$ cat src/rtl/bomb_timer_if.sv
// Control/status bundle between the game controller (master) and the countdown timer (slave).
interface bomb_timer_if #(
   parameter int TIME_W = 8
);
   logic              start;
   logic              stop;
   logic              pause;
   logic              penalty;
   logic [TIME_W-1:0] cur_time;
   logic [1:0]        s_time;
   logic              tick;
   logic              warn;

   modport master (
      output start, stop, pause, penalty,
      input  cur_time, s_time, tick, warn
   );

   modport slave (
      input  start, stop, pause, penalty,
      output cur_time, s_time, tick, warn
   );
endinterface

$ cat src/rtl/bomb_timer_ctrl.sv
// Game countdown: loads START_SECS on start, decrements once per TICK_DIV cycles, flags expiry/low time.
// Latency: all outputs registered, one cycle after the controlling input; optional penalty via TIMER_PENALTY_EN.
// Backpressure: none; pause is a level that freezes prescaler and count.
module bomb_timer_ctrl #(
   parameter int TICK_DIV     = 50_000_000,
   parameter int TIME_W       = 8,
   parameter int START_SECS   = 60,
   parameter int WARN_SECS    = 10,
   parameter int PENALTY_SECS = 5
) (
   input  logic        clk,
   input  logic        rst,
   bomb_timer_if.slave bus
);

   localparam int PRE_W = (TICK_DIV > 2) ? $clog2(TICK_DIV) : 1;
   localparam logic [PRE_W-1:0]  PRE_LAST  = PRE_W'(TICK_DIV - 1);
   localparam logic [TIME_W-1:0] START_VAL = TIME_W'(START_SECS);
   localparam logic [TIME_W-1:0] WARN_VAL  = TIME_W'(WARN_SECS);

   typedef enum logic [1:0] {
      ST_IDLE    = 2'b00,
      ST_RUN     = 2'b01,
      ST_EXPIRED = 2'b10,
      ST_PAUSE   = 2'b11
   } state_t;

   generate
      if (TICK_DIV < 2) begin : g_bad_div
         $error("bomb_timer_ctrl: TICK_DIV must be >= 2");
      end
      if (START_SECS < 1 || START_SECS >= (1 << TIME_W)) begin : g_bad_start
         $error("bomb_timer_ctrl: START_SECS must fit in TIME_W bits");
      end
      if (PENALTY_SECS < 0 || PENALTY_SECS >= (1 << TIME_W)) begin : g_bad_pen
         $error("bomb_timer_ctrl: PENALTY_SECS out of range");
      end
   endgenerate

   state_t            state_q, state_d;
   logic [TIME_W-1:0] time_q, time_d;
   logic [PRE_W-1:0]  pre_q, pre_d;
   logic              tick_q, tick_d;
   logic              warn_q, warn_d;
   logic [TIME_W:0]   sub_amt;
   logic              pre_wrap;

   // One bit wider than cur_time so PENALTY_SECS+1 cannot overflow the subtrahend.
   function automatic logic [TIME_W-1:0] sat_sub(input logic [TIME_W-1:0] a,
                                                 input logic [TIME_W:0]   b);
      if ({1'b0, a} <= b) return '0;
      return a - b[TIME_W-1:0];
   endfunction

`ifdef TIMER_PENALTY_EN
   localparam logic [TIME_W:0] PEN_AMT = (TIME_W+1)'(PENALTY_SECS);
   logic pen_hit;
   assign pen_hit = bus.penalty;
`else
   logic unused_penalty;
   assign unused_penalty = bus.penalty;
`endif

   assign pre_wrap = (pre_q == PRE_LAST);

   always_comb begin
      state_d = state_q;
      time_d  = time_q;
      pre_d   = pre_q;
      tick_d  = 1'b0;
      sub_amt = '0;

      if (bus.stop) begin
         state_d = ST_IDLE;
      end else if (bus.start) begin
         state_d = ST_RUN;
         time_d  = START_VAL;
         pre_d   = '0;
      end else begin
         case (state_q)
            ST_RUN: begin
               if (bus.pause) begin
                  state_d = ST_PAUSE;
               end else if (pre_wrap) begin
                  pre_d   = '0;
                  tick_d  = 1'b1;
                  sub_amt = (TIME_W+1)'(1);
               end else begin
                  pre_d = pre_q + PRE_W'(1);
               end
            end
            ST_PAUSE: begin
               if (!bus.pause) state_d = ST_RUN;
            end
            default: ;
         endcase

`ifdef TIMER_PENALTY_EN
         if (pen_hit && (state_q == ST_RUN || state_q == ST_PAUSE))
            sub_amt = sub_amt + PEN_AMT;
`endif

         // Penalty and tick share one saturating update so expiry lands with the final value.
         if (sub_amt != '0) begin
            time_d = sat_sub(time_q, sub_amt);
            if (time_d == '0) state_d = ST_EXPIRED;
         end
      end

      warn_d = (state_d == ST_RUN || state_d == ST_PAUSE) &&
               (time_d != '0) && (time_d <= WARN_VAL);
   end

   always_ff @(posedge clk) begin
      if (!rst) begin
         state_q <= ST_IDLE;
         time_q  <= START_VAL;
         pre_q   <= '0;
         tick_q  <= 1'b0;
         warn_q  <= 1'b0;
      end else begin
         state_q <= state_d;
         time_q  <= time_d;
         pre_q   <= pre_d;
         tick_q  <= tick_d;
         warn_q  <= warn_d;
      end
   end

   assign bus.cur_time = time_q;
   assign bus.s_time   = state_q;
   assign bus.tick     = tick_q;
   assign bus.warn     = warn_q;

endmodule

$ cat src/flat_wrapper.sv
// flat-port wrapper written by rule: the top's interface ports become plain ports
module bomb_timer_ctrl_flat 
#(
   parameter int TICK_DIV     = 50_000_000,
   parameter int TIME_W       = 8,
   parameter int START_SECS   = 60,
   parameter int WARN_SECS    = 10,
   parameter int PENALTY_SECS = 5
)
  (clk, rst, bus_start, bus_stop, bus_pause, bus_penalty, bus_cur_time, bus_s_time, bus_tick, bus_warn);
  bomb_timer_if #(.TIME_W(TIME_W)) bus_i ();
  input  logic clk;
  input  logic rst;
  input wire logic [$bits(bus_i.start)-1:0] bus_start;
  input wire logic [$bits(bus_i.stop)-1:0] bus_stop;
  input wire logic [$bits(bus_i.pause)-1:0] bus_pause;
  input wire logic [$bits(bus_i.penalty)-1:0] bus_penalty;
  output wire logic [$bits(bus_i.cur_time)-1:0] bus_cur_time;
  output wire logic [$bits(bus_i.s_time)-1:0] bus_s_time;
  output wire logic [$bits(bus_i.tick)-1:0] bus_tick;
  output wire logic [$bits(bus_i.warn)-1:0] bus_warn;
  assign bus_i.start = bus_start;
  assign bus_i.stop = bus_stop;
  assign bus_i.pause = bus_pause;
  assign bus_i.penalty = bus_penalty;
  assign bus_cur_time = bus_i.cur_time;
  assign bus_s_time = bus_i.s_time;
  assign bus_tick = bus_i.tick;
  assign bus_warn = bus_i.warn;
  bomb_timer_ctrl #(.TICK_DIV(TICK_DIV), .TIME_W(TIME_W), .START_SECS(START_SECS), .WARN_SECS(WARN_SECS), .PENALTY_SECS(PENALTY_SECS)) u_core (.clk(clk), .rst(rst), .bus(bus_i));
endmodule
$ cat config.mk
export PLATFORM = asap7
export DESIGN_NAME = bomb_timer_ctrl_flat
export DESIGN_NICKNAME = d
export VERILOG_FILES = /design/src/rtl/bomb_timer_if.sv /design/src/rtl/bomb_timer_ctrl.sv /design/src/flat_wrapper.sv
export SDC_FILE = /design/constraint.sdc
export NUM_CORES = 1
export LEC_CHECK = 0
export ABC_CLOCK_PERIOD_IN_PS = 300
export BUFFER_PORTS_ARGS = -buffer_cell BUFx2_ASAP7_75t_R
export CAP_MARGIN = 20
export CELL_PAD_IN_SITES_DETAIL_PLACEMENT = 0
export CELL_PAD_IN_SITES_GLOBAL_PLACEMENT = 1
export CORE_MARGIN = 1
export CORE_UTILIZATION = 43
export CORNER = TC
export CTS_CLUSTER_DIAMETER = 5
export CTS_CLUSTER_SIZE = 24
export DETAILED_ROUTE_END_ITERATION = 10
export HOLD_SLACK_MARGIN = 10.0
export PLACE_DENSITY_LB_ADDON = 0.1
export SETUP_SLACK_MARGIN = 40.0
export SLEW_MARGIN = 20
export SYNTH_ARGS = -nofsm -noshare
export SYNTH_HDL_FRONTEND = slang
export SYNTH_SLANG_ARGS = --single-unit
$ cat constraint.sdc
# times in ps, capacitances in fF
create_clock -name clk -period 300 [get_ports clk]
set_input_delay 30 -clock clk [delete_from_list [all_inputs] [get_ports clk]]
set_output_delay 30 -clock clk [all_outputs]
set_load 0.5 [all_outputs]
==> run_results.csv, run 1 <==
group,metric,value,unit
run_status,status,"finished, violations left",
run_status,violations,"negative setup slack",
pwr,total_leakage_power,46.0,nW
critical_path,worstPathMaxFanout,8,
clock_network,root_buffer,"BUFx2",
route,vias_per_cell,5.98,
route,wl,575,um
clock_network,numCtsBuffers,5,
critical_path,reg2reg_slack,-28,ps
logic_synthesis,yosysSeqAreaShare,37.7,%
logic_synthesis,yosysTopAreaCell,"DFFHQNx1",
placed_design,hpwl,424,um
finish,n_antenna_cell,0,
logic_synthesis,synth_nets,236,
floorplan,die_w,10.3,um
global_route,track_usage,6.62,%
finish,final_net_count,326,
placed_design,dp_cells,347,
logic_synthesis,synth-warning-count,1,
timing,slew_violations,0,
global_route,grt_max_degree,13,
logic_synthesis,synth_top_area_share,37.7,%
logic_synthesis,synth.most_common_cell,"DFFHQNx1",
timing,fin_crit_sh,109,%
critical_path,required,344,ps
pwr,seq_power_share,61.1,%
finish,area_growth,34.8,%
floorplan,fp.dieH,10.3,um
global_route,grt_pass1_vias,2070,
timing,hold_violations,0,
placed_design,dpl_cell_area,36.2,um^2
timing,skew,6.48,ps
pwr,internal_power,0.182,mW
hold_path,min_path_type,"input pin to flop",
finish,layout.cells.non_filler,381,
floorplan,die-area,105,um^2
floorplan,fp.coreArea,66.5,um^2
timing,rsz0062_at_grt,"yes",
critical_path,r2r_cells,7,
clock_network,clock-sinks,38,
logic_synthesis,synth_common_cells,"DFFHQNx1, INVx1, AND2x2, AND3x1, NAND2x1",
route,drtIter0Drc,43,
pwr,switching_share,25.4,%
critical_path,rr_startpoint,"u_core.pre_q[16]",
global_route,grt_pass1_wl,918,um
logic_synthesis,synth_area,29.4,um^2
logic_synthesis,synthArstFlopShare,0,%
route,drtPass1Iterations,3,
global_route,grt_overflow,0,
hold_path,worstHoldEndpoint,"u_core.bus.cur_time[2]",
clock_network,cts.path.max_buffers,2,
floorplan,ioPinCount,18,
logic_synthesis,synth_area_leaders,"DFFHQNx1, AND2x2, AND3x1, XOR2x2, NAND2x1",
pwr,pwr-share-clk,32.0,%
timing,setup_violations,15,
clock_network,clock_latency,55,ps
finish,multiInputGateArea,16.8,um^2
logic_synthesis,syn_area_per_cell,0.128,um^2
critical_path,reg2reg_to,"u_core.bus.warn",
pwr,powerDensity,6150,nW/um^2
route,vias,2278,
finish,final_util,59.6,%
placed_design,gp_congestion,0.544,
pwr,p_total,0.244,mW
hold_path,holdPathStages,3,
floorplan,initial_core_util,44.2,%
hold_path,min-delay-start,"rst",
pwr,p_comb_share,6.9,%
route,drtAntennaViolNets,0,
pwr,irDropWorstVdd,1700,uV
timing,holdWs,13.8,ps
timing,fmax,3050,MHz
critical_path,critPathArrivalTime,373,ps
floorplan,placementRows,30,
timing,final.setup.worst_slack,-28.4,ps
finish,n_fill_cell,387,
route,drc,0,
clock_network,cts_tree,"built",
logic_synthesis,synthDistinctLibCells,29,
critical_path,crit_type,"flop to flop",
run,cap_violations,0,
placed_design,io_buffers,16,
pwr,p_switching,0.0618,mW
timing,relSlewSlack,83.1,%
timing,max_slew.worst_pin.slew,54.1,ps
clock_network,clkTransAtPathRegs,38,ps
timing,min_period,328,ps
finish,finalInstanceArea,39.6,um^2
finish,drive_gt1_share,50.5,%
logic_synthesis,postSynthCellCount,230,
critical_path,crit_path_end_kind,"flop",
clock_network,htree_levels,2,
critical_path,crit_path_start_kind,"flop",
finish,seq_area,11.1,um^2
route,wl_per_cell,1.51,um
logic_synthesis,ys.flop_type,"DFFHQNx1",
logic_synthesis,ys_seq_elements,38,
-- timing repair --
action,CTS,global route
pin swaps,26,10
hold buffers,1,0
gates resized for setup,12,3
setup endpoints to repair,30,33
endpoints found under the hold margin,8,0
setup buffers,16,8
cloned,1,0
-- how the worst max path moves through the flow --
| stage | from | endpoint | slack [ps] | cells after the start |
|---|---|---|---|---|
| 2_1_floorplan | u_core.pre_q[7] | u_core.bus.warn | -42 | 8 |
| 3_3_place_gp | u_core.pre_q[7] | u_core.bus.warn | -36 | 8 |
| 3_5_place_dp | u_core.pre_q[7] | u_core.bus.warn | -38 | 8 |
| 4_1_cts | u_core.pre_q[16] | u_core.bus.warn | -28 | 7 |
| 5_1_grt | u_core.pre_q[7] | u_core.bus.warn | -36 | 7 |
| 6_report | u_core.pre_q[16] | u_core.bus.warn | -28 | 7 |
-- power groups by stage --
stage | clock network, mW | logic [mW] | registers, mW
2_1_floorplan | 0 | 0.0108 | 0.156
3_3_place_gp | 0 | 0.0157 | 0.156
3_5_place_dp | 0 | 0.0155 | 0.156
4_1_cts | 0.0795 | 0.0164 | 0.149
5_1_grt | 0.0839 | 0.0176 | 0.149
6_report | 0.0780 | 0.0168 | 0.149
-- per-layer routing --
| metal | wire, um | vias to the layer above | part of all wire (%) | global-route usage (%) |
|---|---|---|---|---|
| M7 | 0 | - | 0 | 0 |
| M6 | 0 | 0 | 0 | 0 |
| M5 | 10 | 0 | 1.7 | 1.67 |
| M4 | 38 | 13 | 6.6 | 2.02 |
| M3 | 267 | 77 | 46 | 12.2 |
| M2 | 259 | 1215 | 45 | 16.4 |
| M1 | - | 973 | - | - |
-- cell type report --
type | instances | area share [%]
Timing Repair Buffer | 93 | 21.1
Tap cell | 60 | 4.42
Clock buffer | 6 | 1.21
Clock inverter | 2 | 0.368
Sequential cell | 38 | 28.0
Multi-Input combinational cell | 160 | 42.5
Inverter | 22 | 2.50
-- kinds of logic (layout without fill, tap and decap cells) --
family                   count (synthesis)  after routing  share of synthesized area (%)
AND/OR/NAND/NOR                        114            114                           37.2
flip-flops                              38             38                           37.7
AO/OA/AOI/OAI                           35             35                           12.9
buffers and inverters                   32            123                           6.25
XOR/XNOR                                10             10                           5.46
adder cells (fa/ha/maj)                  1              1                          0.446
-- state kept, by name (all words and copies together) (netlist names) --
register             cells
u_core.bus.cur_time      8
u_core.bus.s_time        2
u_core.bus.tick          1
u_core.bus.warn          1
u_core.pre_q            26
-- critical path, cell delays in order, from the launching register on --
cell,delay (ps)
DFFHQNx1,61
AND4x1,34
AND5x1,41
AND4x2,54
OA211x2,34
OR4x1,20
AND5x1,44
OA211x2,28
-- stage by stage --
step / TNS, ps / setup slack (ps)
2_1_floorplan: -298 / -42.3
3_3_place_gp: -237 / -35.8
3_5_place_dp: -253 / -37.8
4_1_cts: -149 / -28.1
5_1_grt: -316 / -36.3
6_report: -189 / -28.4
-- cell usage in the layout, fill, tap and decap left out, drive strengths merged --
master and n:
DFFHQN 38, AO21 8, OR2 8, OR4 9, NOR3 3, AND4 6
XOR2 10, OA211 6, AND5 8, OR5 1, BUF 99, AOI21 3
AND3 20, AND2 20, OA21 7, OAI21 10, AOI211 1, MAJ 1
NAND2 17, NOR2 9, INV 24, OR3 13
Power figures use the tool's default switching activity.
==> inputs of run 2 (changes only) <==
--- a/config.mk
+++ b/config.mk
@@ -10,11 +10,12 @@
 export CAP_MARGIN = 20
 export CELL_PAD_IN_SITES_DETAIL_PLACEMENT = 0
 export CELL_PAD_IN_SITES_GLOBAL_PLACEMENT = 1
+export CORE_ASPECT_RATIO = 1.2
 export CORE_MARGIN = 1
 export CORE_UTILIZATION = 43
 export CORNER = TC
 export CTS_CLUSTER_DIAMETER = 5
-export CTS_CLUSTER_SIZE = 24
+export CTS_CLUSTER_SIZE = 14
 export DETAILED_ROUTE_END_ITERATION = 10
 export HOLD_SLACK_MARGIN = 10.0
 export PLACE_DENSITY_LB_ADDON = 0.1
==> run_results.csv, run 2 (synthesis results as in run 1) <==
group,metric,value,unit
clock_network,htree_levels,2,
hold_path,min_path_type,"input pin to flop",
hold_path,min-delay-start,"rst",
placed_design,hpwl,431,um
timing,final.setup.worst_slack,-30.4,ps
critical_path,worstPathMaxFanout,8,
clock_network,clock-sinks,38,
run_status,violations,"negative setup slack",
floorplan,fp.dieH,11.1,um
route,drtPass1Iterations,4,
critical_path,required,349,ps
timing,skew,5.21,ps
global_route,grt_overflow,0,
hold_path,holdPathStages,3,
finish,largest-register,"u_core.pre_q",
floorplan,ioPinCount,18,
run,cap_violations,0,
finish,area_growth,34.6,%
finish,final_common_cell,"BUFx3",
route,vias,2268,
placed_design,gp_congestion,0.545,
pwr,p_switching,0.0643,mW
global_route,grt_pass1_wl,941,um
clock_network,clock_latency,55,ps
critical_path,reg2reg_slack,-30,ps
hold_path,worstHoldEndpoint,"u_core.bus.cur_time[2]",
timing,fin_crit_sh,110,%
timing,setup_violations,14,
critical_path,crit_type,"flop to flop",
critical_path,crit_path_end_kind,"flop",
timing,relSlewSlack,83.7,%
floorplan,placementRows,33,
clock_network,clkTransAtPathRegs,40,ps
global_route,track_usage,7.03,%
placed_design,io_buffers,16,
critical_path,reg2reg_to,"u_core.bus.warn",
route,wl_per_cell,1.49,um
finish,finalInstanceArea,39.6,um^2
timing,fmax,3030,MHz
floorplan,die-area,106,um^2
timing,rsz0062_at_grt,"yes",
critical_path,rr_startpoint,"u_core.pre_q[9]",
finish,final_net_count,317,
pwr,switching_share,22.5,%
critical_path,crit_path_start_kind,"flop",
timing,max_slew.worst_pin.slew,52.3,ps
global_route,grt_max_degree,14,
placed_design,dpl_cell_area,36.2,um^2
pwr,internal_power,0.222,mW
critical_path,r2r_cells,7,
clock_network,cts.path.max_buffers,2,
route,drtIter0Drc,30,
pwr,powerDensity,7230,nW/um^2
route,drc,0,
finish,final_util,59.1,%
route,drtAntennaViolNets,0,
floorplan,initial_core_util,44.0,%
timing,slew_violations,0,
route,wl,565,um
clock_network,numCtsBuffers,5,
pwr,pwr-share-clk,42.2,%
finish,mostFrequentLayoutCells,"BUFx3, DFFHQNx1, BUFx2",
global_route,grt_pass1_vias,2184,
floorplan,fp.coreArea,66.9,um^2
clock_network,cts_tree,"built",
route,wl_m4,27,um
pwr,irDropWorstVdd,2410,uV
critical_path,critPathArrivalTime,379,ps
finish,largest_reg_flops,26,
timing,hold_violations,0,
pwr,seq_power_share,52.0,%
clock_network,root_buffer,"BUFx2",
run_status,status,"finished, violations left",
finish,n_antenna_cell,0,
pwr,p_comb_share,5.7,%
floorplan,die_w,9.55,um
route,vias_per_cell,6.00,
route,wl_m3,317,um
pwr,total_leakage_power,45.5,nW
timing,min_period,330,ps
route,wl_m2,204,um
finish,drive_gt1_share,48.7,%
pwr,p_total,0.286,mW
## run 2: layout make-up
cell class              instances  area (um^2)
fillers                       382         27.3
multi-input cells             160         16.8
flip-flops and latches         38         11.1
repair buffers                 84         7.68
well taps                      66         1.92
clock buffers                   7         1.01
inverters                      22        0.991
clock inverters                 1        0.102
## run 2: how the worst max path moves through the flow
stage                          from         endpoint  slack (ps)  cells after the start
finish              u_core.pre_q[9]  u_core.bus.warn         -30                      7
global route        u_core.pre_q[9]  u_core.bus.warn         -36                      7
CTS                 u_core.pre_q[9]  u_core.bus.warn         -30                      7
detailed placement  u_core.pre_q[9]  u_core.bus.warn         -33                      8
global placement    u_core.pre_q[9]  u_core.bus.warn         -31                      7
floorplan           u_core.pre_q[7]  u_core.bus.warn         -42                      8
## run 2: power by group through the flow
stage | sequential (mW) | clock (mW) | combinational [mW]
6_report | 0.149 | 0.121 | 0.0164
4_1_cts | 0.149 | 0.122 | 0.0156
2_1_floorplan | 0.156 | 0 | 0.0108
3_5_place_dp | 0.156 | 0 | 0.0153
3_3_place_gp | 0.156 | 0 | 0.0154
5_1_grt | 0.149 | 0.126 | 0.0172
## run 2: per-stage QoR
step | TNS, ps | setup slack, ps | std cells | hold WS, ps
after floorplan | -298 | -42.3 | 230 | 52.9
after global placement | -165 | -31.3 | 351 | 64.7
after detailed placement | -175 | -32.5 | 351 | 64.7
after CTS | -171 | -30.4 | 372 | 11.3
after global routing | -284 | -35.7 | 378 | 10.4
final | -169 | -30.4 | 378 | 11.3
## run 2: layer usage
metal	GRT usage, %	share of wire (%)	vias to the layer above
M1	-	-	955
M2	13.7	36	1219
M3	15.8	56	75
M4	1.98	4.8	19
M5	2.36	2.8	0
M6	0	0	0
M7	0	0	-
## run 2: repair_timing
action / in CTS / in global routing
pin swaps: 32 / 16
gates cloned: 0 / 0
hold buffers: 1 / 0
resized for setup: 6 / 2
endpoints found under the setup margin: 31 / 34
setup buffers: 12 / 6
endpoints found under the hold margin: 8 / 0
## run 2: worst max-delay path: stages, from the launching register on
cell,delay (ps)
DFFHQNx1,66
AND4x1,34
AND5x1,41
AND4x2,54
AO21x1,25
AND4x1,34
AND5x1,40
OA211x2,28
==> inputs of run 3 (changes only) <==
--- a/config.mk
+++ b/config.mk
@@ -8,17 +8,15 @@
 export ABC_CLOCK_PERIOD_IN_PS = 300
 export BUFFER_PORTS_ARGS = -buffer_cell BUFx2_ASAP7_75t_R
 export CAP_MARGIN = 20
-export CELL_PAD_IN_SITES_DETAIL_PLACEMENT = 0
-export CELL_PAD_IN_SITES_GLOBAL_PLACEMENT = 1
 export CORE_ASPECT_RATIO = 1.2
-export CORE_MARGIN = 1
-export CORE_UTILIZATION = 43
+export CORE_MARGIN = 2.5
+export CORE_UTILIZATION = 47
 export CORNER = TC
 export CTS_CLUSTER_DIAMETER = 5
 export CTS_CLUSTER_SIZE = 14
 export DETAILED_ROUTE_END_ITERATION = 10
 export HOLD_SLACK_MARGIN = 10.0
-export PLACE_DENSITY_LB_ADDON = 0.1
+export PLACE_DENSITY = 0.69
 export SETUP_SLACK_MARGIN = 40.0
 export SLEW_MARGIN = 20
 export SYNTH_ARGS = -nofsm -noshare
==> run_results.csv, run 3 (synthesis results as in run 1) <==
group,metric,value,unit
finish,finalInstanceArea,39.6,um^2
global_route,grt_pass1_wl,950,um
critical_path,rr_startpoint,"u_core.pre_q[16]",
critical_path,slowest_delay,63,ps
critical_path,worstPathMaxFanout,8,
route,wl_m3,321,um
global_route,grt_pass1_vias,2243,
route,wl_per_cell,1.53,um
hold_path,min-delay-start,"rst",
floorplan,fp.dieH,13.7,um
critical_path,crit_path_end_kind,"flop",
route,wl_m4,50,um
critical_path,reg2reg_slack,-35,ps
pwr,powerDensity,7200,nW/um^2
route,drtAntennaViolNets,0,
critical_path,critPathArrivalTime,377,ps
route,drc,0,
critical_path,reg2reg_to,"u_core.bus.warn",
floorplan,ioPinCount,18,
run_status,violations,"negative setup slack",
timing,fmax,2980,MHz
timing,max_slew.worst_pin.slew,96.8,ps
placed_design,io_buffers,16,
placed_design,dp_cells,345,
finish,n_fill_cell,339,
timing,hold_violations,0,
finish,n_antenna_cell,0,
critical_path,cpMaxStageDelayCell,"DFFHQNx1",
placed_design,gp_congestion,0.530,
finish,largest_reg_flops,26,
finish,drive_gt1_share,49.0,%
critical_path,crit_path_start_kind,"flop",
placed_design,hpwl,425,um
timing,holdWs,13.3,ps
timing,rsz0062_at_grt,"yes",
timing,final.setup.worst_slack,-35.2,ps
timing,relSlewSlack,69.7,%
hold_path,holdPathStages,3,
pwr,irDropWorstVdd,1940,uV
critical_path,required,342,ps
finish,largest-register,"u_core.pre_q",
finish,multiInputGateArea,16.8,um^2
route,drtPass1Iterations,3,
global_route,grt_overflow,0,
timing,slew_violations,0,
timing,min_period,335,ps
floorplan,die_w,12.2,um
route,wl_m2,192,um
finish,layout.cells.non_filler,376,
route,vias_per_cell,6.03,
critical_path,crit_chain,"AND4x1 -> AND5x1 -> AND4x2 -> AO21x1 -> AND4x1 -> AND5x1 -> OA211x2",
pwr,total_leakage_power,46.4,nW
floorplan,initial_core_util,49.3,%
finish,seq_area,11.1,um^2
clock_network,numCtsBuffers,5,
global_route,track_usage,4.32,%
critical_path,r2r_cells,7,
hold_path,min_path_type,"input pin to flop",
hold_path,worstHoldEndpoint,"u_core.bus.cur_time[4]",
clock_network,clock-sinks,38,
floorplan,fp.coreArea,59.7,um^2
run_status,status,"finished, violations left",
timing,setup_violations,17,
global_route,grt_max_degree,15,
critical_path,crit_type,"flop to flop",
clock_network,cts.path.max_buffers,2,
run,cap_violations,0,
route,wl,575,um
route,drtIter0Drc,48,
clock_network,clock_latency,54,ps
timing,skew,5.85,ps
finish,final_net_count,319,
finish,area_growth,34.8,%
finish,final_common_cell,"BUFx3",
placed_design,dpl_cell_area,35.9,um^2
floorplan,die-area,167,um^2
floorplan,placementRows,31,
timing,fin_crit_sh,112,%
clock_network,htree_levels,2,
clock_network,clkTransAtPathRegs,39,ps
route,vias,2267,
clock_network,cts_tree,"built",
clock_network,root_buffer,"BUFx2",
finish,final_util,66.4,%
finish,mostFrequentLayoutCells,"BUFx3, DFFHQNx1, BUFx2",
## run 3: cell types whose count changed in the layout (fill, tap and decap cells not counted)
| cell | previous run | this run |
|---|---|---|
| BUFx3 | 57 | 59 |
| INVx5 | 1 | 0 |
| BUFx4f | 0 | 1 |
## run 3: worst max-delay path by stage
stage	slack (ps)	depth (start not counted)	startpoint	end
2_1_floorplan	-42	8	u_core.pre_q[7]	u_core.bus.warn
3_3_place_gp	-30	8	u_core.pre_q[16]	u_core.bus.warn
3_5_place_dp	-30	8	u_core.pre_q[14]	u_core.bus.warn
4_1_cts	-31	7	u_core.pre_q[16]	u_core.bus.warn
5_1_grt	-39	7	u_core.pre_q[16]	u_core.bus.warn
6_report	-35	7	u_core.pre_q[16]	u_core.bus.warn
## run 3: final cells by class
class | instances | area share (%)
inverters | 22 | 2.50
well taps | 62 | 4.56
multi-input cells | 160 | 42.3
flip-flops and latches | 38 | 28.0
clock buffers | 8 | 2.83
repair buffers | 86 | 19.8
## run 3: metal layers
metal  share of wire, %  global-route usage (%)
M6                    0                       0
M5                  1.9                    1.31
M2                   33                    7.37
M7                    0                       0
M4                  8.7                    2.00
M3                   56                    10.1
## run 3: power breakdown
part           internal [mW]  leakage, nW  switching [mW]
logic                0.00569         36.7         0.00893
clock network         0.0699         1.50          0.0517
registers              0.149         8.28        0.000179
total                  0.224         46.4          0.0608
## run 3: worst max-delay path, delay by kind of cell (launching register included)
family	cells	cell delay, ps
simple gates	5	205
flops	1	63
compound gates	2	53
## run 3: repair_timing
item                                    4_1_cts  5_1_grt
cloned                                        0        0
hold buffers                                  1        0
hold endpoints to repair                      8        0
gates resized for setup                       7        5
setup buffers                                14        8
endpoints found under the setup margin       30       33
pin swaps                                    31       16
## run 3: per-stage QoR
stage               setup TNS (ps)  worst slack (ps)  power, mW
finish                        -197             -35.2      0.285
global route                  -327             -38.7      0.292
CTS                           -151             -31.0      0.286
detailed placement            -196             -30.4      0.169
global placement              -187             -29.6      0.169
floorplan                     -298             -42.3      0.167
